File: src/rtl/reg_3a_pkg.sv
`default_nettype none
// ============================================================================
// Module      : reg_3a_pkg
// Description : Shared constants for the 3A control register block: the
//               register word map, the per-window field offsets and a helper
//               that produces the unity white-balance gain for a given
//               number of fraction bits.
// Revision    : 1.0 - initial release
// ============================================================================
package reg_3a_pkg;

    // Register word addresses
    localparam int c_addr_int_en  = 'h00;
    localparam int c_addr_int_st  = 'h01;
    localparam int c_addr_gain_r  = 'h02;
    localparam int c_addr_gain_g  = 'h03;
    localparam int c_addr_gain_b  = 'h04;
    localparam int c_addr_commit  = 'h05;

    // Window k occupies words c_win_base + c_win_stride*k + field
    localparam int c_win_base     = 'h10;
    localparam int c_win_stride   = 4;

    localparam logic [1:0] c_fld_x_start = 2'd0;
    localparam logic [1:0] c_fld_width   = 2'd1;
    localparam logic [1:0] c_fld_y_start = 2'd2;
    localparam logic [1:0] c_fld_height  = 2'd3;

    // Unity gain is 1.0 in the fixed-point gain format
    function automatic int f_unity_gain(input int ratio);
        return 1 << ratio;
    endfunction

endpackage : reg_3a_pkg
`default_nettype wire

File: src/rtl/reg_3a_aoi_clamp.sv
`default_nettype none
// ============================================================================
// Module      : reg_3a_aoi_clamp
// Description : Combinational clamp of one statistics window against the
//               active sensor image. Start is limited to dim-1 and the length
//               to the pixels remaining after the clamped start. A zero image
//               dimension collapses that axis of the window to zero.
// Ports       : i_x_start/i_width/i_y_start/i_height  staged window
//               i_sensor_width/i_sensor_height        active image size
//               o_x_start/o_width/o_y_start/o_height  clamped window
// Revision    : 1.0 - initial release
// ============================================================================
module reg_3a_aoi_clamp
    import reg_3a_pkg::*;
#(
    parameter int OFFSET_WIDTH = 12
) (
    input  logic [OFFSET_WIDTH-1:0] i_x_start,
    input  logic [OFFSET_WIDTH-1:0] i_width,
    input  logic [OFFSET_WIDTH-1:0] i_y_start,
    input  logic [OFFSET_WIDTH-1:0] i_height,
    input  logic [OFFSET_WIDTH-1:0] i_sensor_width,
    input  logic [OFFSET_WIDTH-1:0] i_sensor_height,
    output logic [OFFSET_WIDTH-1:0] o_x_start,
    output logic [OFFSET_WIDTH-1:0] o_width,
    output logic [OFFSET_WIDTH-1:0] o_y_start,
    output logic [OFFSET_WIDTH-1:0] o_height
);

    localparam int c_ew = OFFSET_WIDTH + 1;

    // Returns {clamped_start, clamped_len}, each one bit wider than a field
    // so that dim-1 and dim-start never wrap.
    function automatic logic [2*c_ew-1:0] f_clamp(
        input logic [OFFSET_WIDTH-1:0] start,
        input logic [OFFSET_WIDTH-1:0] len,
        input logic [OFFSET_WIDTH-1:0] dim
    );
        logic [c_ew-1:0] d;
        logic [c_ew-1:0] s;
        logic [c_ew-1:0] l;
        logic [c_ew-1:0] rem;
        d   = {1'b0, dim};
        s   = {1'b0, start};
        l   = {1'b0, len};
        rem = '0;
        if (d == '0) begin
            s = '0;
            l = '0;
        end else begin
            if (s > d - 1'b1) begin
                s = d - 1'b1;
            end
            rem = d - s;
            if (l > rem) begin
                l = rem;
            end
        end
        return {s, l};
    endfunction

    logic [2*c_ew-1:0] w_x_pair;
    logic [2*c_ew-1:0] w_y_pair;
    logic              w_unused_msb;

    assign w_x_pair  = f_clamp(i_x_start, i_width,  i_sensor_width);
    assign w_y_pair  = f_clamp(i_y_start, i_height, i_sensor_height);

    assign o_x_start = w_x_pair[c_ew +: OFFSET_WIDTH];
    assign o_width   = w_x_pair[0    +: OFFSET_WIDTH];
    assign o_y_start = w_y_pair[c_ew +: OFFSET_WIDTH];
    assign o_height  = w_y_pair[0    +: OFFSET_WIDTH];

    // Clamped results never exceed a field, so the guard bits are always zero
    assign w_unused_msb = ^{w_x_pair[2*c_ew-1], w_x_pair[c_ew-1],
                            w_y_pair[2*c_ew-1], w_y_pair[c_ew-1]};

endmodule : reg_3a_aoi_clamp
`default_nettype wire

File: src/rtl/reg_3a_ctrl.sv
`default_nettype none
// ============================================================================
// Module      : reg_3a_ctrl
// Description : 3A (white balance / statistics window) control registers.
//               Bus writes land in staging registers; a commit arms a
//               transfer that copies staging to the active outputs on the
//               next frame-valid rising edge, with windows clamped to the
//               sensor image. Per-window statistics-done pulses set W1C
//               status bits that drive a maskable interrupt.
// Ports       : clk_sensor_pix, reset_n (sync, active low)
//               i_wr_en/i_rd_en/iv_addr/iv_wr_data -> ov_rd_data/o_rd_valid
//               i_fval, iv_sensor_width/height, iv_stat_done
//               ov_wb_gain_r/g/b, ov_aoi_* (window k at k*OFFSET_WIDTH),
//               o_interrupt
// Revision    : 1.0 - initial release
// ============================================================================
module reg_3a_ctrl
    import reg_3a_pkg::*;
#(
    parameter int AOI_NUM      = 2,
    parameter int OFFSET_WIDTH = 12,
    parameter int GAIN_WIDTH   = 11,
    parameter int WB_RATIO     = 8,
    parameter int REG_WD       = 32,
    parameter int ADDR_WIDTH   = 8
) (
    input  logic                            clk_sensor_pix,
    input  logic                            reset_n,
    input  logic                            i_wr_en,
    input  logic                            i_rd_en,
    input  logic [ADDR_WIDTH-1:0]           iv_addr,
    input  logic [REG_WD-1:0]               iv_wr_data,
    output logic [REG_WD-1:0]               ov_rd_data,
    output logic                            o_rd_valid,
    input  logic                            i_fval,
    input  logic [OFFSET_WIDTH-1:0]         iv_sensor_width,
    input  logic [OFFSET_WIDTH-1:0]         iv_sensor_height,
    input  logic [AOI_NUM-1:0]              iv_stat_done,
    output logic [GAIN_WIDTH-1:0]           ov_wb_gain_r,
    output logic [GAIN_WIDTH-1:0]           ov_wb_gain_g,
    output logic [GAIN_WIDTH-1:0]           ov_wb_gain_b,
    output logic [AOI_NUM*OFFSET_WIDTH-1:0] ov_aoi_x_start,
    output logic [AOI_NUM*OFFSET_WIDTH-1:0] ov_aoi_width,
    output logic [AOI_NUM*OFFSET_WIDTH-1:0] ov_aoi_y_start,
    output logic [AOI_NUM*OFFSET_WIDTH-1:0] ov_aoi_height,
    output logic                            o_interrupt
);

    localparam logic [GAIN_WIDTH-1:0] c_gain_unity = GAIN_WIDTH'(f_unity_gain(WB_RATIO));

    // Staging (bus-visible) registers
    logic [AOI_NUM-1:0]                    r_int_en;
    logic [AOI_NUM-1:0]                    r_int_status;
    logic [GAIN_WIDTH-1:0]                 r_stg_gain_r, r_stg_gain_g, r_stg_gain_b;
    logic [AOI_NUM-1:0][OFFSET_WIDTH-1:0]  r_stg_x, r_stg_w, r_stg_y, r_stg_h;
    logic                                  r_commit_pending;

    // Active registers
    logic [GAIN_WIDTH-1:0]                 r_gain_r, r_gain_g, r_gain_b;
    logic [AOI_NUM-1:0][OFFSET_WIDTH-1:0]  r_act_x, r_act_w, r_act_y, r_act_h;

    logic                                  r_fval_d;
    logic                                  r_fval_armed;
    logic                                  r_irq;
    logic                                  r_rd_valid;
    logic [REG_WD-1:0]                     r_rd_data;

    // Clamped view of the staging windows
    logic [AOI_NUM-1:0][OFFSET_WIDTH-1:0]  w_clp_x, w_clp_w, w_clp_y, w_clp_h;

    int                                    w_addr_int;
    logic [AOI_NUM-1:0]                    w_win_hit;
    logic [REG_WD-1:0]                     w_rd_mux;
    logic [AOI_NUM-1:0]                    w_w1c_mask;
    logic                                  w_commit_wr;
    logic                                  w_fval_rise;
    logic                                  w_xfer;
    logic                                  w_unused_wr;

    assign w_addr_int  = 32'(iv_addr);
    assign w_commit_wr = i_wr_en && (w_addr_int == c_addr_commit);
    assign w_w1c_mask  = (i_wr_en && (w_addr_int == c_addr_int_st)) ?
                         iv_wr_data[AOI_NUM-1:0] : '0;

    // A rise only counts once fval has been seen low since reset, so a reset
    // taken mid-frame does not treat the ongoing frame as a new one.
    assign w_fval_rise = i_fval && !r_fval_d && r_fval_armed;
    // A commit written in the rise cycle itself still transfers this frame
    assign w_xfer      = w_fval_rise && (r_commit_pending || w_commit_wr);

    // Upper data bits beyond each field are deliberately dropped
    assign w_unused_wr = ^iv_wr_data;

    always_comb begin
        w_win_hit = '0;
        for (int k = 0; k < AOI_NUM; k++) begin
            w_win_hit[k] = (w_addr_int >= c_win_base + c_win_stride*k) &&
                           (w_addr_int <  c_win_base + c_win_stride*(k+1));
        end
    end

    always_comb begin
        w_rd_mux = '0;
        if (w_addr_int == c_addr_int_en) begin
            w_rd_mux[AOI_NUM-1:0] = r_int_en;
        end else if (w_addr_int == c_addr_int_st) begin
            w_rd_mux[AOI_NUM-1:0] = r_int_status;
        end else if (w_addr_int == c_addr_gain_r) begin
            w_rd_mux[GAIN_WIDTH-1:0] = r_stg_gain_r;
        end else if (w_addr_int == c_addr_gain_g) begin
            w_rd_mux[GAIN_WIDTH-1:0] = r_stg_gain_g;
        end else if (w_addr_int == c_addr_gain_b) begin
            w_rd_mux[GAIN_WIDTH-1:0] = r_stg_gain_b;
        end
        for (int k = 0; k < AOI_NUM; k++) begin
            if (w_win_hit[k]) begin
                case (iv_addr[1:0])
                    c_fld_x_start: w_rd_mux[OFFSET_WIDTH-1:0] = r_stg_x[k];
                    c_fld_width:   w_rd_mux[OFFSET_WIDTH-1:0] = r_stg_w[k];
                    c_fld_y_start: w_rd_mux[OFFSET_WIDTH-1:0] = r_stg_y[k];
                    default:       w_rd_mux[OFFSET_WIDTH-1:0] = r_stg_h[k];
                endcase
            end
        end
    end

    generate
        for (genvar k = 0; k < AOI_NUM; k++) begin : g_aoi_clamp
            reg_3a_aoi_clamp #(
                .OFFSET_WIDTH (OFFSET_WIDTH)
            ) u_clamp (
                .i_x_start       (r_stg_x[k]),
                .i_width         (r_stg_w[k]),
                .i_y_start       (r_stg_y[k]),
                .i_height        (r_stg_h[k]),
                .i_sensor_width  (iv_sensor_width),
                .i_sensor_height (iv_sensor_height),
                .o_x_start       (w_clp_x[k]),
                .o_width         (w_clp_w[k]),
                .o_y_start       (w_clp_y[k]),
                .o_height        (w_clp_h[k])
            );
        end
    endgenerate

    always_ff @(posedge clk_sensor_pix) begin
        if (!reset_n) begin
            r_int_en         <= '0;
            r_int_status     <= '0;
            r_stg_gain_r     <= c_gain_unity;
            r_stg_gain_g     <= c_gain_unity;
            r_stg_gain_b     <= c_gain_unity;
            r_stg_x          <= '0;
            r_stg_w          <= '0;
            r_stg_y          <= '0;
            r_stg_h          <= '0;
            r_commit_pending <= 1'b0;
            r_gain_r         <= c_gain_unity;
            r_gain_g         <= c_gain_unity;
            r_gain_b         <= c_gain_unity;
            r_act_x          <= '0;
            r_act_w          <= '0;
            r_act_y          <= '0;
            r_act_h          <= '0;
            r_fval_d         <= 1'b0;
            r_fval_armed     <= 1'b0;
            r_irq            <= 1'b0;
            r_rd_valid       <= 1'b0;
            r_rd_data        <= '0;
        end else begin
            r_fval_d <= i_fval;
            if (!i_fval) begin
                r_fval_armed <= 1'b1;
            end

            if (i_wr_en) begin
                if (w_addr_int == c_addr_int_en) r_int_en     <= iv_wr_data[AOI_NUM-1:0];
                if (w_addr_int == c_addr_gain_r) r_stg_gain_r <= iv_wr_data[GAIN_WIDTH-1:0];
                if (w_addr_int == c_addr_gain_g) r_stg_gain_g <= iv_wr_data[GAIN_WIDTH-1:0];
                if (w_addr_int == c_addr_gain_b) r_stg_gain_b <= iv_wr_data[GAIN_WIDTH-1:0];
                for (int k = 0; k < AOI_NUM; k++) begin
                    if (w_win_hit[k]) begin
                        case (iv_addr[1:0])
                            c_fld_x_start: r_stg_x[k] <= iv_wr_data[OFFSET_WIDTH-1:0];
                            c_fld_width:   r_stg_w[k] <= iv_wr_data[OFFSET_WIDTH-1:0];
                            c_fld_y_start: r_stg_y[k] <= iv_wr_data[OFFSET_WIDTH-1:0];
                            default:       r_stg_h[k] <= iv_wr_data[OFFSET_WIDTH-1:0];
                        endcase
                    end
                end
            end

            // New done pulses override a coincident clear
            r_int_status <= (r_int_status & ~w_w1c_mask) | iv_stat_done;

            if (w_xfer) begin
                r_commit_pending <= 1'b0;
            end else if (w_commit_wr) begin
                r_commit_pending <= 1'b1;
            end

            // Transfer samples staging as it stood before this cycle's writes
            if (w_xfer) begin
                r_gain_r <= r_stg_gain_r;
                r_gain_g <= r_stg_gain_g;
                r_gain_b <= r_stg_gain_b;
                r_act_x  <= w_clp_x;
                r_act_w  <= w_clp_w;
                r_act_y  <= w_clp_y;
                r_act_h  <= w_clp_h;
            end

            r_irq      <= |(r_int_status & r_int_en);
            r_rd_valid <= i_rd_en;
            r_rd_data  <= i_rd_en ? w_rd_mux : '0;
        end
    end

    assign ov_rd_data     = r_rd_data;
    assign o_rd_valid     = r_rd_valid;
    assign ov_wb_gain_r   = r_gain_r;
    assign ov_wb_gain_g   = r_gain_g;
    assign ov_wb_gain_b   = r_gain_b;
    assign ov_aoi_x_start = r_act_x;
    assign ov_aoi_width   = r_act_w;
    assign ov_aoi_y_start = r_act_y;
    assign ov_aoi_height  = r_act_h;
    assign o_interrupt    = r_irq;

endmodule : reg_3a_ctrl
`default_nettype wire

File: config.mk
export PLATFORM = ihp-sg13g2
export DESIGN_NAME = reg_3a_ctrl
export DESIGN_NICKNAME = d
export VERILOG_FILES = /design/src/rtl/reg_3a_pkg.sv /design/src/rtl/reg_3a_aoi_clamp.sv /design/src/rtl/reg_3a_ctrl.sv
export SDC_FILE = /design/constraint.sdc
export NUM_CORES = 1
export LEC_CHECK = 0
export BUFFER_PORTS_ARGS = -buffer_cell sg13g2_buf_2
export CAP_MARGIN = 20
export CORE_MARGIN = 25
export CORE_UTILIZATION = 45
export CTS_CLUSTER_DIAMETER = 200
export CTS_CLUSTER_SIZE = 8
export DETAILED_ROUTE_END_ITERATION = 7
export PLACE_DENSITY_LB_ADDON = 0.08
export SLEW_MARGIN = 20
export SYNTH_ARGS = -nofsm -noshare
export SYNTH_HDL_FRONTEND = slang
export SYNTH_HIERARCHICAL = 1
export SYNTH_SLANG_ARGS = --single-unit
File: constraint.sdc
create_clock -name clk_sensor_pix -period 5.5 [get_ports clk_sensor_pix]
set_clock_uncertainty 0.15 [all_clocks]
set_input_delay 0 -clock clk_sensor_pix [delete_from_list [all_inputs] [get_ports clk_sensor_pix]]
set_output_delay 0 -clock clk_sensor_pix [all_outputs]
set_load 0.05 [all_outputs]
File: ihp-sg13g2_excerpts/config.mk
# From ihp-sg13g2/config.mk (excerpt)
# A value set with ?= is a default, which the design's own settings replace.
export DONT_USE_CELLS += \
sg13g2_lgcp_1 \
sg13g2_sighold \
sg13g2_slgcp_1 \
sg13g2_dfrbp_2
export IO_PLACER_V ?= Metal2
export IO_PLACER_H ?= Metal3
export MIN_ROUTING_LAYER    ?= Metal2
export MAX_ROUTING_LAYER    ?= Metal5
File: ihp-sg13g2_excerpts/tech.lef
# From ihp-sg13g2/lef/sg13g2_tech.lef (excerpt)
LAYER Metal1
  TYPE ROUTING ;
  DIRECTION HORIZONTAL ;
  PITCH 0.42 ;
  WIDTH 0.16 ;
END Metal1
LAYER Metal2
  TYPE ROUTING ;
  DIRECTION VERTICAL ;
  PITCH 0.48 ;
  WIDTH 0.20 ;
END Metal2
LAYER Metal3
  TYPE ROUTING ;
  DIRECTION HORIZONTAL ;
  PITCH 0.42 ;
  WIDTH 0.20 ;
END Metal3
LAYER Metal4
  TYPE ROUTING ;
  DIRECTION VERTICAL ;
  PITCH 0.48 ;
  WIDTH 0.20 ;
END Metal4
LAYER Metal5
  TYPE ROUTING ;
  DIRECTION HORIZONTAL ;
  PITCH 0.42 ;
  WIDTH 0.20 ;
END Metal5
# From ihp-sg13g2/lef/sg13g2_stdcell.lef (excerpt)
SITE CoreSite
  CLASS CORE ;
  SIZE 0.48 BY 3.78 ;
END CoreSite
File: ihp-sg13g2_excerpts/setRC.tcl
# From ihp-sg13g2/setRC.tcl (excerpt)
# Resistance in kohm and capacitance in pF, per um of wire. Final timing uses extracted values instead.
set_layer_rc -layer Metal2 -resistance 2.53519E-03 -capacitance 1.69121E-04
set_layer_rc -layer Metal3 -resistance 1.54329E-03 -capacitance 1.82832E-04
set_layer_rc -layer Metal4 -resistance 6.31424E-04 -capacitance 1.66454E-04
set_layer_rc -layer Metal5 -resistance 6.84051E-04 -capacitance 8.57431E-05
set_wire_rc -signal -resistance 2.07259E-03 -capacitance 1.73072E-04
set_wire_rc -clock -resistance 2.48603E-03 -capacitance 1.44812E-04
File: ihp-sg13g2_excerpts/cells.lib
/* Parts of the Liberty data used for synthesis and timing (excerpt, values as in the source).
   Cells: for some kinds of gate, the type with the most total area after synthesis of the first
   run. It also covers part of the worst setup path after layout of the first run. Some of that
   path's arcs have their delay table, in full. Where several tables fit an arc's edges, the slowest
   sets its delay; tables that set no delay on this path are left out. The other tables are samples,
   cut to their first index points. Other cells, attributes and tables are omitted. */
/* ihp-sg13g2/lib/sg13g2_stdcell_typ_1p20V_25C.lib */
library (sg13g2_stdcell_typ_1p20V_25C) {
  delay_model : table_lookup;
  capacitive_load_unit (1,pf);
  leakage_power_unit : "1pW";
  time_unit : "1ns";
  voltage_unit : "1V";
  nom_temperature : 25;
  nom_voltage : 1.2;
  operating_conditions (sg13g2_stdcell_typ_1p20V_25C) {
    process : 1;
    temperature : 25;
    voltage : 1.2;
  }
  power_lut_template (POWER_7x7ds1) {
    variable_1 : input_transition_time;
    variable_2 : total_output_net_capacitance;
  }
  lu_table_template (TIMING_DELAY_7x7ds1) {
    variable_1 : input_net_transition;
    variable_2 : total_output_net_capacitance;
  }
  power_lut_template (passive_POWER_7x1ds1) {
    variable_1 : input_transition_time;
  }
  cell (sg13g2_a21oi_1) {
    area : 9.072;
    cell_leakage_power : 114.477;
    pin (Y) {
      direction : "output";
      function : "!((A1*A2)+B1)";
      timing () {
        related_pin : "B1";
        timing_sense : negative_unate;
        timing_type : combinational;
        when : "(A1 * !A2)";
        cell_rise (TIMING_DELAY_7x7ds1) {
          index_1 ("0.0186, 0.0966, 0.174, 0.3294, 0.6408, 1.263, 2.5074");
          index_2 ("0.001, 0.0234, 0.039, 0.0648, 0.108, 0.18, 0.3");
          values ( \
            "0.0442518, 0.177882, 0.26846, 0.41776, 0.667508, 1.08338, 1.7764", \
            "0.0714742, 0.213119, 0.303945, 0.453705, 0.703854, 1.11994, 1.81422", \
            "0.0880628, 0.246723, 0.338496, 0.488213, 0.738568, 1.15557, 1.84807", \
            "0.110441, 0.306734, 0.407092, 0.56081, 0.811394, 1.22783, 1.92065", \
            "0.141166, 0.397947, 0.520893, 0.695059, 0.958079, 1.3774, 2.0701", \
            "0.181362, 0.523613, 0.681658, 0.900786, 1.2082, 1.66193, 2.36418", \
            "0.233712, 0.687653, 0.901985, 1.1898, 1.58521, 2.13159, 2.91669" \
          );
        }
      }
    }
    pin (A1) {
      direction : "input";
      capacitance : 0.00301392;
      rise_capacitance : 0.00298592;
      fall_capacitance : 0.00304192;
    }
    pin (A2) {
      direction : "input";
      capacitance : 0.00304949;
      rise_capacitance : 0.00309582;
      fall_capacitance : 0.00300316;
    }
    pin (B1) {
      direction : "input";
      capacitance : 0.00287829;
      rise_capacitance : 0.0029488;
      fall_capacitance : 0.00280779;
    }
  }
  cell (sg13g2_and2_1) {
    area : 9.072;
    cell_leakage_power : 137.61;
    pin (X) {
      direction : "output";
      function : "(A*B)";
      timing () {
        related_pin : "A";
        timing_sense : positive_unate;
        timing_type : combinational;
        cell_fall (TIMING_DELAY_7x7ds1) {
          index_1 ("0.0186, 0.0966, 0.174, 0.3294, 0.6408, 1.263, 2.5074");
          index_2 ("0.001, 0.0234, 0.039, 0.0648, 0.108, 0.18, 0.3");
          values ( \
            "0.0563805, 0.112298, 0.147222, 0.204624, 0.300712, 0.460432, 0.726591", \
            "0.0899375, 0.147249, 0.182314, 0.239771, 0.335786, 0.49548, 0.761665", \
            "0.110853, 0.169767, 0.205039, 0.262522, 0.358589, 0.518246, 0.784509", \
            "0.140165, 0.202738, 0.237988, 0.295713, 0.391837, 0.551474, 0.817923", \
            "0.17905, 0.249424, 0.284744, 0.342241, 0.438109, 0.597907, 0.863936", \
            "0.227488, 0.309959, 0.347951, 0.405457, 0.50094, 0.660734, 0.925887", \
            "0.285461, 0.388652, 0.430163, 0.490395, 0.588358, 0.747735, 1.01289" \
          );
        }
      }
    }
    pin (A) {
      direction : "input";
      capacitance : 0.00254256;
      rise_capacitance : 0.00254437;
      fall_capacitance : 0.00254074;
    }
    pin (B) {
      direction : "input";
      capacitance : 0.00253612;
      rise_capacitance : 0.0025895;
      fall_capacitance : 0.00248274;
    }
  }
  cell (sg13g2_buf_2) {
    area : 9.072;
    pin (X) {
      direction : "output";
      function : "A";
      timing () {
        related_pin : "A";
        timing_sense : positive_unate;
        timing_type : combinational;
        cell_fall (TIMING_DELAY_7x7ds1) {
          index_1 ("0.0186, 0.0966, 0.174, 0.3294, 0.6408, 1.263, 2.5074");
          index_2 ("0.001, 0.0468, 0.078, 0.1296, 0.216, 0.36, 0.6");
          values ( \
            "0.0610477, 0.122568, 0.157706, 0.215185, 0.311077, 0.470558, 0.736255", \
            "0.0973287, 0.160149, 0.195372, 0.252816, 0.348678, 0.508213, 0.773823", \
            "0.121182, 0.185907, 0.221283, 0.278717, 0.374545, 0.533945, 0.799671", \
            "0.154834, 0.224317, 0.259635, 0.317004, 0.4127, 0.572011, 0.837483", \
            "0.200369, 0.278554, 0.314848, 0.371552, 0.466412, 0.625818, 0.890958", \
            "0.25536, 0.348347, 0.386094, 0.442896, 0.537948, 0.696205, 0.961124", \
            "0.323575, 0.436744, 0.478766, 0.539276, 0.635419, 0.794093, 1.05872" \
          );
        }
      }
    }
    pin (A) {
      direction : "input";
      capacitance : 0.00261926;
      rise_capacitance : 0.002663;
      fall_capacitance : 0.00257552;
    }
  }
  cell (sg13g2_dfrbpq_1) {
    area : 48.9888;
    cell_leakage_power : 510.516;
    pin (Q) {
      direction : "output";
      function : "IQ";
    }
    pin (CLK) {
      direction : "input";
      capacitance : 0.00276968;
      rise_capacitance : 0.00296935;
      fall_capacitance : 0.00253673;
      internal_power () {
        rise_power (passive_POWER_7x1ds1) {
          index_1 ("0.0186, 0.0966, 0.174");
          values ( \
            "0.0110468, 0.0106605, 0.0106869" \
          );
        }
      }
    }
    pin (D) {
      direction : "input";
      capacitance : 0.00141962;
      rise_capacitance : 0.00140953;
      fall_capacitance : 0.00142972;
    }
    pin (RESET_B) {
      direction : "input";
      capacitance : 0.00508666;
      rise_capacitance : 0.00509659;
      fall_capacitance : 0.00507838;
    }
    ff (IQ,IQN) {
      clear : "RESET_B'";
      clocked_on : "CLK";
      next_state : "D";
    }
  }
  cell (sg13g2_mux2_1) {
    area : 18.144;
    cell_leakage_power : 246.339;
    pin (X) {
      direction : "output";
      function : "(!S*A0)+(S*A1)";
      internal_power () {
        related_pin : "S";
        rise_power (POWER_7x7ds1) {
          index_1 ("0.0186, 0.0966, 0.174");
          index_2 ("0.001, 0.0234");
          values ( \
            "0.00907677, 0.00945737", \
            "0.00898543, 0.00934673", \
            "0.00895423, 0.00924473" \
          );
        }
      }
    }
    pin (A0) {
      direction : "input";
      capacitance : 0.00278055;
      rise_capacitance : 0.00282301;
      fall_capacitance : 0.00273808;
    }
    pin (A1) {
      direction : "input";
      capacitance : 0.00288461;
      rise_capacitance : 0.0029269;
      fall_capacitance : 0.00284232;
    }
    pin (S) {
      direction : "input";
      capacitance : 0.00505031;
      rise_capacitance : 0.00509659;
      fall_capacitance : 0.00500403;
    }
  }
  cell (sg13g2_nand2_1) {
    area : 7.2576;
    cell_leakage_power : 81.2456;
    pin (Y) {
      direction : "output";
      function : "!(A*B)";
    }
    pin (A) {
      direction : "input";
      capacitance : 0.00288593;
      rise_capacitance : 0.00292764;
      fall_capacitance : 0.00284422;
    }
    pin (B) {
      direction : "input";
      capacitance : 0.00297812;
      rise_capacitance : 0.00309603;
      fall_capacitance : 0.0028602;
    }
  }
}
# Word level (Yosys, flattened, before mapping)
# Index checks and enable logic that the tools add are counted.
# totals
input_bits	71
out_inout_bits	163
regBits	299
wordCells	123
# classes
reduce_logical	29
addsub	6
order_cmp	12
eq_ne	7
n_bitwise	6
muxes	32
# ops
operator	count
2-to-1 mux 12 bit	14
greater-than comparator 12 x 13 -> 1 bit	8
2-to-1 mux 13 bit	8
one-hot mux 12 bit (3 select lines)	2
subtractor 12 x 13 -> 13 bit	4
2-to-1 mux 11 bit	3
zero test 32 bit	1
subtractor 12 x 1 -> 13 bit (second input constant)	2
zero test 12 bit	2
AND reduction 3 bit	8
2-to-1 mux 9 bit	2
== test 8 x 3 -> 1 bit (second input constant)	2
== test 8 x 4 -> 1 bit (second input constant)	2
greater-or-equal comparator 8 x 5 -> 1 bit (second input constant)	2
less-than comparator 8 x 5 -> 1 bit (second input constant)	2
AND reduction 2 bit	5
== test 8 x 2 -> 1 bit (second input constant)	1
logical AND 1 bit	7
2-to-1 mux 2 bit	3
bitwise AND 2 bit	2
OR reduction 2 bit	2
OR reduction 3 bit	1
== test 2 x 1 -> 1 bit (second input constant)	1
== test 2 bit (second input constant)	1
6 further kinds	7

# Depth between registers and ports, before layout
# Gate-level depths: netlist of the first run.
# logic_depth
ltp_word	8
mapped_depth	28

# Hierarchy
# The synthesis of the first run kept the hierarchy.
# by_module_without_submodules
module	seq_area_each_um2	n_inst	area_each_um2	cells_per_inst
reg_3a_ctrl	13667.9	1	25645.6	1328
reg_3a_aoi_clamp	0.0	2	7703.5	763

# Worst setup path before layout of the first run
# OpenSTA, ideal clock, no wires.
# synth_timing
path_kind	input-to-reg
startpoint	input port iv_sensor_width[2]
endpoint	register r_act_w (netlist bit ov_aoi_width[19])
cell_stages	25
arrival_time_ns	3.240
required_ns	5.228
setup_ns	0.122
slack_ns	1.988
path_cell_list	buf_4 -> or4_1 -> buf_4 -> nor3_1 -> mux2_1 -> a21oi_1 -> nand2_1 -> a221oi_1 -> buf_4 -> nand2_1 -> a21o_1 -> buf_1 -> nor4_2 -> or3_2 -> xnor2_1 -> a22oi_1 -> a221oi_1 -> a221oi_1 -> and3_1 -> or4_1 -> buf_4 -> nor2_2 -> mux2_1 -> and2_1 -> mux2_1
# synth_lines
item	line	source
start, declared	reg_3a_ctrl.sv:36	input logic [OFFSET_WIDTH-1:0] iv_sensor_width,
end signal, assigned	reg_3a_ctrl.sv:208	r_act_w <= w_clp_w;
end, declared	reg_3a_ctrl.sv:60	logic [AOI_NUM-1:0][OFFSET_WIDTH-1:0] r_act_x, r_act_w, r_act_y, r_act_h;

# The excerpt's cells in the synthesized netlist of the first run
# synth_cell_usage
cell_type	count	total_area_um2
dfrbpq_1	279	13667.9
mux2_1	211	3828.4
and2_1	312	2830.5
a21oi_1	255	2313.4
nand2_1	214	1553.1
buf_2	69	626.0
other types (33)	1514	16233.4
total	2854	41052.5

# Worst setup path after layout of the first run, arc by arc
# With extracted wires. A load is pins plus wire; the timer also models wire resistance, so a delay can differ from the table's value at that load.
# layout_launch
path_kind	input-to-reg
input_arrival_ns	0.0000
# layout_path_arcs
cell_type	arc	edge_in_out	wire_delay_in_ns	in_slew_ns	load_pF	cell_delay_ns	out_arrival_ns
dlygate4sd3_1	A -> X	fall -> fall	0.0000	0.0001	0.0048	0.3620	0.3620
buf_2	A -> X	fall -> fall	0.0001	0.0419	0.0356	0.1180	0.4801
buf_1	A -> X	fall -> fall	0.0007	0.0669	0.0362	0.1575	0.6383
nor4_2	A -> Y	fall -> rise	0.0003	0.1176	0.0288	0.3085	0.9471
nand4_1	C -> Y	rise -> fall	0.0007	0.2905	0.0194	0.3115	1.2593
mux2_1	S -> X	fall -> rise	0.0004	0.2584	0.0169	0.2345	1.4942
nand3b_1	A_N -> Y	rise -> rise	0.0002	0.0825	0.0119	0.1140	1.6084
nor3_2	C -> Y	rise -> fall	0.0000	0.0729	0.0047	0.0425	1.6510
a221oi_1	B2 -> Y	fall -> rise	0.0000	0.0509	0.0528	0.5772	2.2282
buf_2	A -> X	rise -> rise	0.0018	0.7016	0.0337	0.2701	2.5002
buf_2	A -> X	rise -> rise	0.0001	0.0944	0.0374	0.1488	2.6491
nand3_1	B -> Y	rise -> fall	0.0004	0.0860	0.0049	0.1008	2.7503
a21oi_1	B1 -> Y	fall -> rise	0.0000	0.0870	0.0213	0.1953	2.9456
nor4_2	D -> Y	rise -> fall	0.0002	0.2296	0.0226	0.1175	3.0634
or3_2	A -> X	fall -> fall	0.0002	0.0851	0.0178	0.2238	3.2873
xnor2_1	A -> Y	fall -> rise	0.0003	0.0636	0.0294	0.2395	3.5272
a22oi_1	A2 -> Y	rise -> fall	0.0006	0.2660	0.0178	0.2126	3.7404
a221oi_1	B1 -> Y	fall -> rise	0.0003	0.1514	0.0036	0.1600	3.9007
a221oi_1	A2 -> Y	rise -> fall	0.0000	0.1218	0.0102	0.1403	4.0410
and3_1	A -> X	fall -> fall	0.0002	0.1099	0.0032	0.1047	4.1459
or4_1	B -> X	fall -> fall	0.0000	0.0242	0.0359	0.3024	4.4483
nor2_2	A -> Y	fall -> rise	0.0013	0.1409	0.0428	0.2087	4.6583
mux2_1	S -> X	rise -> fall	0.0015	0.1934	0.0104	0.2246	4.8844
and2_1	A -> X	fall -> fall	0.0002	0.0577	0.0052	0.0839	4.9685
mux2_1	A1 -> X	fall -> fall	0.0000	0.0285	0.0018	0.1039	5.0724
# layout_capture
arrival_time_ns	5.0724
required_ns	5.5044
slack_ns	0.4320

==> metrics.cfg, run 1 <==
[outcome]
outcome = finished, final reports clean

[clocking]
clk_latency_ns = 0.28
h-tree-depth = 3
cts_tree = built
clock-sinks = 279
ctsRootBufferMaster = buf_16
clk_pin_slew_ns = 0.03
cts_resized = 0
cts_buffer_depth = 3
cts_buffers = 44

[logic_synthesis]
synth-simple-area-share_pct = 28.5
yosysMostFrequentCell = and2_1
yosys.cell_types.count = 39
avgSynthCellArea_sq_um = 14.4
synth_xor_xnor_area_share_pct = 3.61
synth.cell_area_sq_um = 41100
ys.flop_type = dfrbpq_1
synthTopCellsByCount = and2_1 (312), dfrbpq_1 (279), a21oi_1 (255), nand2_1 (214), mux2_1 (211)
yosys.area.top_type = dfrbpq_1
ys_seq_area_share_pct = 33.3
netlist_instances = 2854
synth_comb_area_leader = simple AND/OR/NAND/NOR gates
synth_compound_area_share_pct = 13.8
yosys_warnings = 5
muxShareOfSynthArea_pct = 11.9
ys_top_cells_by_area = dfrbpq_1 (33%), mux2_1 (9.3%), and2_1 (6.9%)
ys_ff_latch = 279
synth_top_area_share_pct = 33.3

[cells_and_area]
n_fill_cell = 5276
drive_above_1_share_pct = 8.31
seq_area_sq_um = 13700
layout.nets = 3473
syn2layout_area_growth_pct = 13.7
antenna_cells = 0
multi_input_area_sq_um = 23700

[setup_path]
crit_fanout = 8
worstSetupPathType = in2reg
timing.rr.start = r_stg_x[2]
end_kind = flop
reg2reg_depth = 23
cp_data_required_time_ns = 5.50
r2r_end = ov_aoi_width[7]
crit_arrival_ns = 5.07
r2r_slack_ns = 0.66
cp-start-kind = input pin

[pwr]
power.share.switching_pct = 17.5
ir_drop_v = 0.00448
p_leak_nw = 2920
combPwrFrac_pct = 6.8
clkPwrFrac_pct = 38.8
pwr-share-seq_pct = 54.5
power_density_nw_per_um2 = 108
p_int_mw = 4.16
netSwitchingPower_mw = 0.885
p_total_mw = 5.05

[floorplan]
die_width_microns = 352
dieHeight_microns = 352
io_pins = 234
nWellTaps = 0
dieArea_sq_um = 124000
initial_utilization_pct = 45.6
core_sq_um = 90000
rows = 79

[place]
numPortBuffers = 193
place_congestion = 0.535
dp_hpwl_microns = 84300
dp_slack_ns = 0.632

[grt]
grt_usage_pct = 10.8
grt_overflow = 0
grt_pass1_vias = 21300
grt_max_degree = 9
antenna_found_initial = 0
grt_pass1_wl_microns = 156000

[sta]
drv_slew = 0
setup_tns_ns = 0
max_slew_margin_pct = 72.0
rsz0062_at_grt = false
layout_min_cycle_time_ns = 5.07
final.setup.worst_slack_ns = 0.432
drv_fanout = 0
hold_violations = 0
max_slew.worst_pin.slew_ns = 0.702
setup-violations-final = 0
fmax_mhz = 197
post-route-period-util_pct = 92.1

[route]
drc = 0
firstDrtPassIters = 5
avgRoutedWirePerCell_microns = 30.6
vias_per_cell = 6.29
dr_total_vias = 21400
detail-route-antenna-nets = 0
wirelength_microns = 104000
drtIter0Drc = 1460

[hold_path]
min-delay-start = iv_sensor_width[11]
hold_path_class = in2reg
whs_endpoint = ov_aoi_x_start[11]
worst_hold_path.num_cells = 4

[job]
maxCapViolations = 0

## metal layers
metal | vias to the layer above | routed length, microns | share of wire [%] | track usage, %
Metal4 | 12 | 4190 | 4.0 | 0.260
Metal3 | 666 | 49000 | 47 | 18.3
Metal2 | 9898 | 51000 | 49 | 25.2
Metal5 | - | 101 | 0.097 | 0
Metal1 | 10900 | - | - | -
## through the flow
step / hold WS (ns) / instances / cell area [sq um] / utilization, %
2_1_floorplan: -0.0704 / 3151 / 43200 / -
3_3_place_gp: 0.0237 / 3322 / 43900 / 48.8
3_5_place_dp: 0.0201 / 3322 / 43900 / 48.8
4_1_cts: 0.0317 / 3406 / 46700 / 51.9
5_1_grt: 0.0482 / 3406 / 46700 / 51.9
6_report: 0.0693 / 3406 / 46700 / 51.9
## area by class of cell
class	count	share of cell area [%]
Clock buffer	49	4.76
Clock inverter	1	0.0117
Inverter	110	1.29
Multi-Input combinational cell	2169	50.8
Sequential cell	279	29.3
Tie cell	299	4.65
Timing Repair Buffer	499	9.18
## kinds of logic (layout without fill, tap and decap cells)
group                     after synthesis  in the layout
DFF                                   279            279
and+or+nand+nor                      1268           1268
other                                   2            299
AOI/OAI and AO/OA                     560            560
xor gates and xnor gates              102            102
buffers and inverters                 404            659
muxes                                 239            239
## how the worst max path moves through the flow
stage,slack [ns],startpoint,end
4_1_cts,0.55,iv_sensor_width[0],ov_aoi_width[7]
5_1_grt,0.11,iv_sensor_width[0],ov_aoi_width[5]
3_3_place_gp,0.76,iv_sensor_width[0],ov_aoi_width[10]
6_report,0.43,iv_sensor_width[0],ov_aoi_width[7]
2_1_floorplan,1.99,iv_sensor_width[2],ov_aoi_width[19]
3_5_place_dp,0.63,iv_sensor_width[0],ov_aoi_width[4]
## placed cells by master (no fill, tap or decap), types with 49 or more instances in the layout
cell and count:
a21oi_1 255, a221oi_1 64, a22oi_1 50, and2_1 312
buf_1 270, buf_16 49, buf_2 195, dfrbpq_1 279
inv_1 110, mux2_1 211, nand2_1 214, nand2b_1 149
nand3_1 89, nor2_1 142, nor2b_1 72, nor3_1 69
o21ai_1 154, tiehi 279, xnor2_1 74
## power groups by stage
stage	registers, mW	clock network [mW]	logic (mW)
2_1_floorplan	2.77	0	0.242
3_3_place_gp	2.77	0	0.312
3_5_place_dp	2.77	0	0.317
4_1_cts	2.75	1.97	0.332
5_1_grt	2.75	2.05	0.373
6_report	2.75	1.96	0.341
## worst max-delay path, stage by stage
cell and delay, ns:
dlygate4sd3_1 0.36, buf_2 0.12, buf_1 0.16, nor4_2 0.31, nand4_1 0.31, mux2_1 0.23
nand3b_1 0.11, nor3_2 0.04, a221oi_1 0.58, buf_2 0.27, buf_2 0.15, nand3_1 0.10
a21oi_1 0.20, nor4_2 0.12, or3_2 0.22, xnor2_1 0.24, a22oi_1 0.21, a221oi_1 0.16
a221oi_1 0.14, and3_1 0.10, or4_1 0.30, nor2_2 0.21, mux2_1 0.22, and2_1 0.08
mux2_1 0.10
## sequential cells by signal (all words and copies together), names as in the netlist, 12 cells and up
register,cells
r_stg_x,24
r_stg_h,24
ov_aoi_height,24
ov_aoi_width,24
ov_aoi_x_start,24
r_stg_w,24
ov_aoi_y_start,24
r_stg_y,24
ov_rd_data,12
## timing repair
| item | in CTS | in global routing |
|---|---|---|
| setup buffers | 0 | 0 |
| hold buffers | 34 | 0 |
| endpoints found under the hold margin | 89 | 0 |
| endpoints found under the setup margin | 0 | 0 |
(Power assumes the default switching activity.)
==> inputs of run 2 (changes only) <==
--- a/config.mk
+++ b/config.mk
@@ -5,10 +5,12 @@
 export SDC_FILE = /design/constraint.sdc
 export NUM_CORES = 1
 export LEC_CHECK = 0
+export ABC_AREA = 1
 export BUFFER_PORTS_ARGS = -buffer_cell sg13g2_buf_2
 export CAP_MARGIN = 20
 export CORE_MARGIN = 25
 export CORE_UTILIZATION = 45
+export CTS_BUF_LIST = sg13g2_buf_8 sg13g2_buf_16
 export CTS_CLUSTER_DIAMETER = 200
 export CTS_CLUSTER_SIZE = 8
 export DETAILED_ROUTE_END_ITERATION = 7
==> metrics.cfg, run 2 <==
[outcome]
outcome = finished, final reports clean

[grt]
metal3_usage_pct = 17.5  ; -0.86 points
grt_pass1_vias = 19600  ; -7.8%
grt_max_degree = 9  ; unchanged
grt_usage_pct = 10.5  ; -0.26 points
grt_overflow = 0  ; unchanged
grt_pass1_wl_microns = 137000  ; -12%
top_usage_layer = Metal2
grt.metal4_usage_pct = 0.391  ; +0.13 points
antenna_found_initial = 0  ; unchanged
gr-usage-metal2_pct = 25.0  ; -0.20 points

[logic_synthesis]
yosysMostFrequentCell = nand2_1
yosys.cell_types.count = 34  ; -13%
ys.flop_type = dfrbpq_1
netlist_instances = 2968  ; +4.0%
ys_ff_latch = 279  ; unchanged
synth.cell_area_sq_um = 36300  ; -12%
synth_top_area_share_pct = 37.6  ; +4.3 points
avgSynthCellArea_sq_um = 12.2  ; -15%
ys_seq_area_share_pct = 37.6  ; +4.3 points
ys_top_cells_by_area = dfrbpq_1 (38%), nand2_1 (13%), nor2_1 (11%)
yosys_warnings = 5  ; unchanged
synthTopCellsByCount = nand2_1 (647), nor2_1 (558), inv_1 (303), dfrbpq_1 (279), o21ai_1 (177)
yosys.area.top_type = dfrbpq_1

[cells_and_area]
n_fill_cell = 4790  ; -9.2%
drive_above_1_share_pct = 11.6  ; +3.3 points
final_common_cell = nand2_1
mostFrequentLayoutCells = nand2_1 (647), nor2_1 (558), inv_1 (304)
syn2layout_area_growth_pct = 16.9
antenna_cells = 0  ; unchanged
layout.nets = 3633  ; +4.6%
final_area_sq_um = 42500  ; -9.0%

[route]
avgRoutedWirePerCell_microns = 25.6  ; -16%
detail-route-antenna-nets = 0  ; unchanged
drc = 0  ; unchanged
wl_metal2_microns = 45600  ; -11%
vias_per_cell = 5.53  ; -12%
wl_metal3_microns = 41900  ; -15%
dr_total_vias = 19700  ; -8.0%
wirelength_microns = 91300  ; -12%
firstDrtPassIters = 5  ; unchanged
drtIter0Drc = 1147  ; -21%
wl_metal4_microns = 3900  ; -6.9%

[sta]
rsz0062_at_grt = false
setup_tns_ns = 0  ; unchanged
max_slew.worst_pin.slew_ns = 0.496  ; -0.206 ns
drv_fanout = 0  ; unchanged
fmax_mhz = 216  ; +9.4%
max_slew_margin_pct = 80.2  ; +8.2 points
post-route-period-util_pct = 84.2  ; -7.9 points
hold_violations = 0  ; unchanged
drv_slew = 0  ; unchanged
setup-violations-final = 0  ; unchanged
layout_min_cycle_time_ns = 4.63  ; -0.435 ns

[clocking]
clk_latency_ns = 0.28  ; about the same
cts_tree = built
cts_resized = 0  ; unchanged
h-tree-depth = 3  ; unchanged
cts_buffers = 44  ; unchanged
clock-sinks = 279  ; unchanged
ctsRootBufferMaster = buf_16
cts_buffer_depth = 3  ; unchanged
clk_pin_slew_ns = 0.03  ; about the same

[setup_path]
cpPeakStageDelay_ns = 0.37  ; -0.21 ns
cpMaxStageDelayCell = dlygate4sd3_1
cp_data_required_time_ns = 5.50  ; about the same
cp-start-kind = input pin
crit_arrival_ns = 4.63  ; -0.44 ns
end_kind = flop
crit_fanout = 8  ; unchanged
worstSetupPathType = in2reg

[place]
numPortBuffers = 193  ; unchanged
dp_hpwl_microns = 75500  ; -10%
dpl_cell_area_sq_um = 39800  ; -9.2%
place_congestion = 0.581  ; +8.6%

[floorplan]
die_width_microns = 334  ; -5.1%
dieHeight_microns = 334  ; -5.1%
initial_utilization_pct = 45.9  ; +0.24 points
rows = 74  ; -6.3%
nWellTaps = 0  ; unchanged
io_pins = 234  ; unchanged
core_sq_um = 79200  ; -12%
dieArea_sq_um = 112000  ; -9.9%

[pwr]
p_leak_nw = 2460  ; -16%
p_total_mw = 5.03  ; -0.30%
power_density_nw_per_um2 = 118  ; +9.6%
ir_drop_v = 0.0102  ; +130%

[hold_path]
hold_path_class = in2reg

[job]
maxCapViolations = 0  ; unchanged

-- run 2: area by class of cell --
| type | instances | area (sq um) | share of cell area (%) |
|---|---|---|---|
| sequential | 279 | 13700 | 32.2 |
| inverter | 314 | 1730 | 4.08 |
| timing repair buffer | 417 | 3590 | 8.46 |
| clock inverter | 1 | 5.44 | 0.0128 |
| tie | 299 | 2170 | 5.11 |
| multi-input combinational | 2207 | 19100 | 44.9 |
| clock buffer | 49 | 2220 | 5.23 |
-- run 2: worst max-delay path: cells and delay by family --
family	cells	cell delay (ns)
AO/OA/AOI/OAI	3	0.31
buffers and inverters	9	1.41
AND/OR/NAND/NOR	25	2.50
XOR/XNOR	2	0.40
-- run 2: repair_timing --
item | 4_1_cts | 5_1_grt
hold buffers | 24 | 0
setup buffers | 0 | 0
endpoints found under the hold margin | 96 | 0
-- run 2: kinds of logic (layout without fill, tap and decap cells) --
group / after synthesis / count (layout) / share of synthesized area (%)
AO/OA/AOI/OAI: 379 / 379 / 9.71
XOR/XNOR: 56 / 56 / 2.24
buffers and inverters: 480 / 781 / 9.81
flip-flops: 279 / 279 / 37.6
other: 2 / 299 / 0.0400
AND/OR/NAND/NOR: 1772 / 1772 / 40.6
-- run 2: report_power, final --
group / internal (mW) / switching, mW
Combinational: 0.0949 / 0.226
Clock: 1.30 / 0.660
Sequential: 2.75 / 0.00291
-- run 2: metal layers --
metal | share of wire, % | vias to the layer above
Metal1 | - | 10400
Metal2 | 50 | 8799
Metal3 | 46 | 517
Metal4 | 4.3 | 2
Metal5 | 0.013 | -
-- run 2: metrics by stage --
step,worst slack (ns),hold slack [ns],util (%),cells
CTS,0.958,0.00140,53.6,3566
floorplan,2.21,-0.0706,-,3265
global placement,1.08,0.0117,50.3,3492
finish,0.867,0.0529,53.6,3566
global route,0.438,0.0404,53.6,3566
detailed placement,0.998,0.0173,50.3,3492
-- run 2: worst paths after layout --
kind / start / to / slack [ns] / depth (start not counted)
min reg2reg: ov_aoi_y_start[5] / ov_aoi_y_start[5] / 0.16 / 2
min: iv_addr[1] / r_stg_y[1] / 0.05 / 5
max: iv_sensor_height[0] / ov_aoi_height[3] / 0.87 / 39
max reg2reg: r_stg_y[0] / ov_aoi_height[3] / 1.26 / 40
==> inputs of run 3 (changes only) <==
==> constraint.sdc (replaced) <==
create_clock -name clk_sensor_pix -period 4.5 [get_ports clk_sensor_pix]
set_clock_uncertainty 0.15 [all_clocks]
set_input_delay 0 -clock clk_sensor_pix [delete_from_list [all_inputs] [get_ports clk_sensor_pix]]
set_output_delay 0 -clock clk_sensor_pix [all_outputs]
set_load 0.05 [all_outputs]
==> metrics.cfg, run 3 (synthesis gave the netlist of run 2 again) <==
[outcome]
outcome = finished, final reports clean

[floorplan]
dieHeight_microns = 334  ; unchanged
die_width_microns = 334  ; unchanged
io_pins = 234  ; unchanged
core_sq_um = 79200  ; unchanged
rows = 74  ; unchanged
nWellTaps = 0  ; unchanged
initial_utilization_pct = 45.9  ; unchanged
dieArea_sq_um = 112000  ; unchanged

[cells_and_area]
layout.nets = 3659  ; +0.72%
final_common_cell = nand2_1
n_fill_cell = 4854  ; +1.3%
seq_area_sq_um = 13700  ; unchanged
antenna_cells = 0  ; unchanged
syn2layout_area_growth_pct = 17.6
multi_input_area_sq_um = 19100  ; about the same
mostFrequentLayoutCells = nand2_1 (647), nor2_1 (557), inv_1 (304)
drive_above_1_share_pct = 11.6  ; +0.027 points

[route]
vias_per_cell = 5.50  ; -0.51%
drtIter0Drc = 1192  ; +3.9%
wl_metal3_microns = 41000  ; -2.1%
drc = 0  ; unchanged
wirelength_microns = 91000  ; -0.41%
dr_total_vias = 19800  ; +0.21%
avgRoutedWirePerCell_microns = 25.3  ; -1.1%
firstDrtPassIters = 5  ; unchanged
wl_metal2_microns = 46400  ; +1.8%
detail-route-antenna-nets = 0  ; unchanged
wl_metal4_microns = 3580  ; -8.2%

[sta]
layout_min_cycle_time_ns = 4.21
post-route-period-util_pct = 93.5
max_slew.worst_pin.slew_ns = 0.409  ; -0.0867 ns
max_slew_margin_pct = 83.7  ; +3.5 points
hold_slack_ns = 0.0353  ; -0.0176 ns
hold_violations = 0  ; unchanged
drv_slew = 0  ; unchanged
setup-violations-final = 0  ; unchanged
rsz0062_at_grt = true
drv_fanout = 0  ; unchanged
fmax_mhz = 238

[clocking]
clock-sinks = 279  ; unchanged
ctsRootBufferMaster = buf_16
cts_buffers = 44  ; unchanged
cts_buffer_depth = 3  ; unchanged
clk_latency_ns = 0.28  ; about the same
cts_tree = built
clk_pin_slew_ns = 0.02  ; about the same
h-tree-depth = 3  ; unchanged

[setup_path]
end_kind = flop
timing.rr.start = r_stg_y[0]
worst-path-buf-inv = 7  ; -2
r2r_end = ov_aoi_height[10]
reg2reg_depth = 40  ; unchanged
cpMostUsedCell = nand2_2
crit_family = simple AND/OR/NAND/NOR gates
r2r_slack_ns = 0.66  ; -0.60 ns
crit_cells = 40  ; +2.6%
crit_start = iv_sensor_height[0]
crit_arrival_ns = 4.21  ; -0.42 ns
worstSetupPathType = in2reg
cpPeakStageDelay_ns = 0.36  ; about the same
cpMaxStageDelayCell = dlygate4sd3_1
crit_fanout = 8  ; unchanged
cp_data_required_time_ns = 4.50  ; -1.00 ns
cp-start-kind = input pin
endpoint = ov_aoi_height[10]

[place]
place_congestion = 0.553  ; -4.9%
numPortBuffers = 193  ; unchanged
dp_hpwl_microns = 74900  ; -0.79%

[pwr]
p_leak_nw = 2420  ; -1.4%
ir_drop_v = 0.00614  ; -40%
p_total_mw = 6.14  ; +22%
power_density_nw_per_um2 = 144  ; +21%

[job]
maxCapViolations = 0  ; unchanged

[grt]
grt_max_degree = 9  ; unchanged
grt_overflow = 0  ; unchanged
antenna_found_initial = 1  ; +1
grt_pass1_wl_microns = 136000  ; -0.26%
grt_usage_pct = 10.5  ; -0.036 points
grt_pass1_vias = 19500  ; -0.54%

[hold_path]
hold_path_class = in2reg

-- run 3: cell types whose count changed in the layout (fill, tap and decap cells not counted) --
cell           before  now
dlygate4sd3_1      24   28
buf_4               0    2
nor2_2            100  101
buf_2             193  194
nor2_1            558  557
buf_1             200  219
-- run 3: what timing repair did --
action,4_1_cts,5_1_grt
hold endpoints to repair,89,0
setup buffers,0,21
gates resized for setup,0,4
hold buffers,28,0
endpoints found under the setup margin,0,23
-- run 3: how the worst min path moves through the flow --
| stage | from | end | cells past startpoint |
|---|---|---|---|
| 2_1_floorplan | i_fval | r_fval_d | 2 |
| 3_3_place_gp | i_fval | r_fval_d | 3 |
| 3_5_place_dp | i_fval | r_fval_d | 3 |
| 4_1_cts | iv_addr[4] | r_stg_x[13] | 5 |
| 5_1_grt | iv_addr[4] | r_stg_x[13] | 5 |
| 6_report | iv_sensor_width[0] | ov_aoi_x_start[0] | 5 |
-- run 3: worst reg2reg max path, delay by kind of cell, from the launching register on --
kind                      cells  stage delay (ns)
and+or+nand+nor              30             2.20
AOI/OAI and AO/OA             6             0.62
DFF                           1             0.26
buffers and inverters         3             0.41
xor gates and xnor gates      1             0.10
-- run 3: area by class of cell --
type                       instances  share of cell area [%]
multi-input combinational       2207                    44.7
sequential                       279                    32.0
timing repair buffer             443                    8.98
clock buffer                      49                    5.20
tie                              299                    5.08
inverter                         314                    4.06
clock inverter                     1                  0.0127
-- run 3: through the flow --
stage	utilization (%)	setup TNS (ns)	setup WS [ns]	area, sq um	instances
floorplan	-	0	1.21	38500	3265
global placement	50.3	0	0.329	39900	3493
detailed placement	50.3	0	0.139	39900	3493
CTS	53.7	0	0.101	42500	3571
global route	53.9	-0.0197	-0.0107	42700	3592
finish	53.9	0	0.292	42700	3592
-- run 3: per-layer routing --
| metal | vias to the layer above | share of wire (%) | track usage [%] |
|---|---|---|---|
| Metal5 | - | 0.020 | 0 |
| Metal4 | 2 | 3.9 | 0.383 |
| Metal3 | 480 | 45 | 17.3 |
| Metal2 | 8806 | 51 | 25.1 |
| Metal1 | 10500 | - | - |
-- run 3: power breakdown --
group	internal [mW]	switching, mW
registers	3.36	0.00356
logic	0.119	0.276
clock network	1.58	0.798
total	5.06	1.08
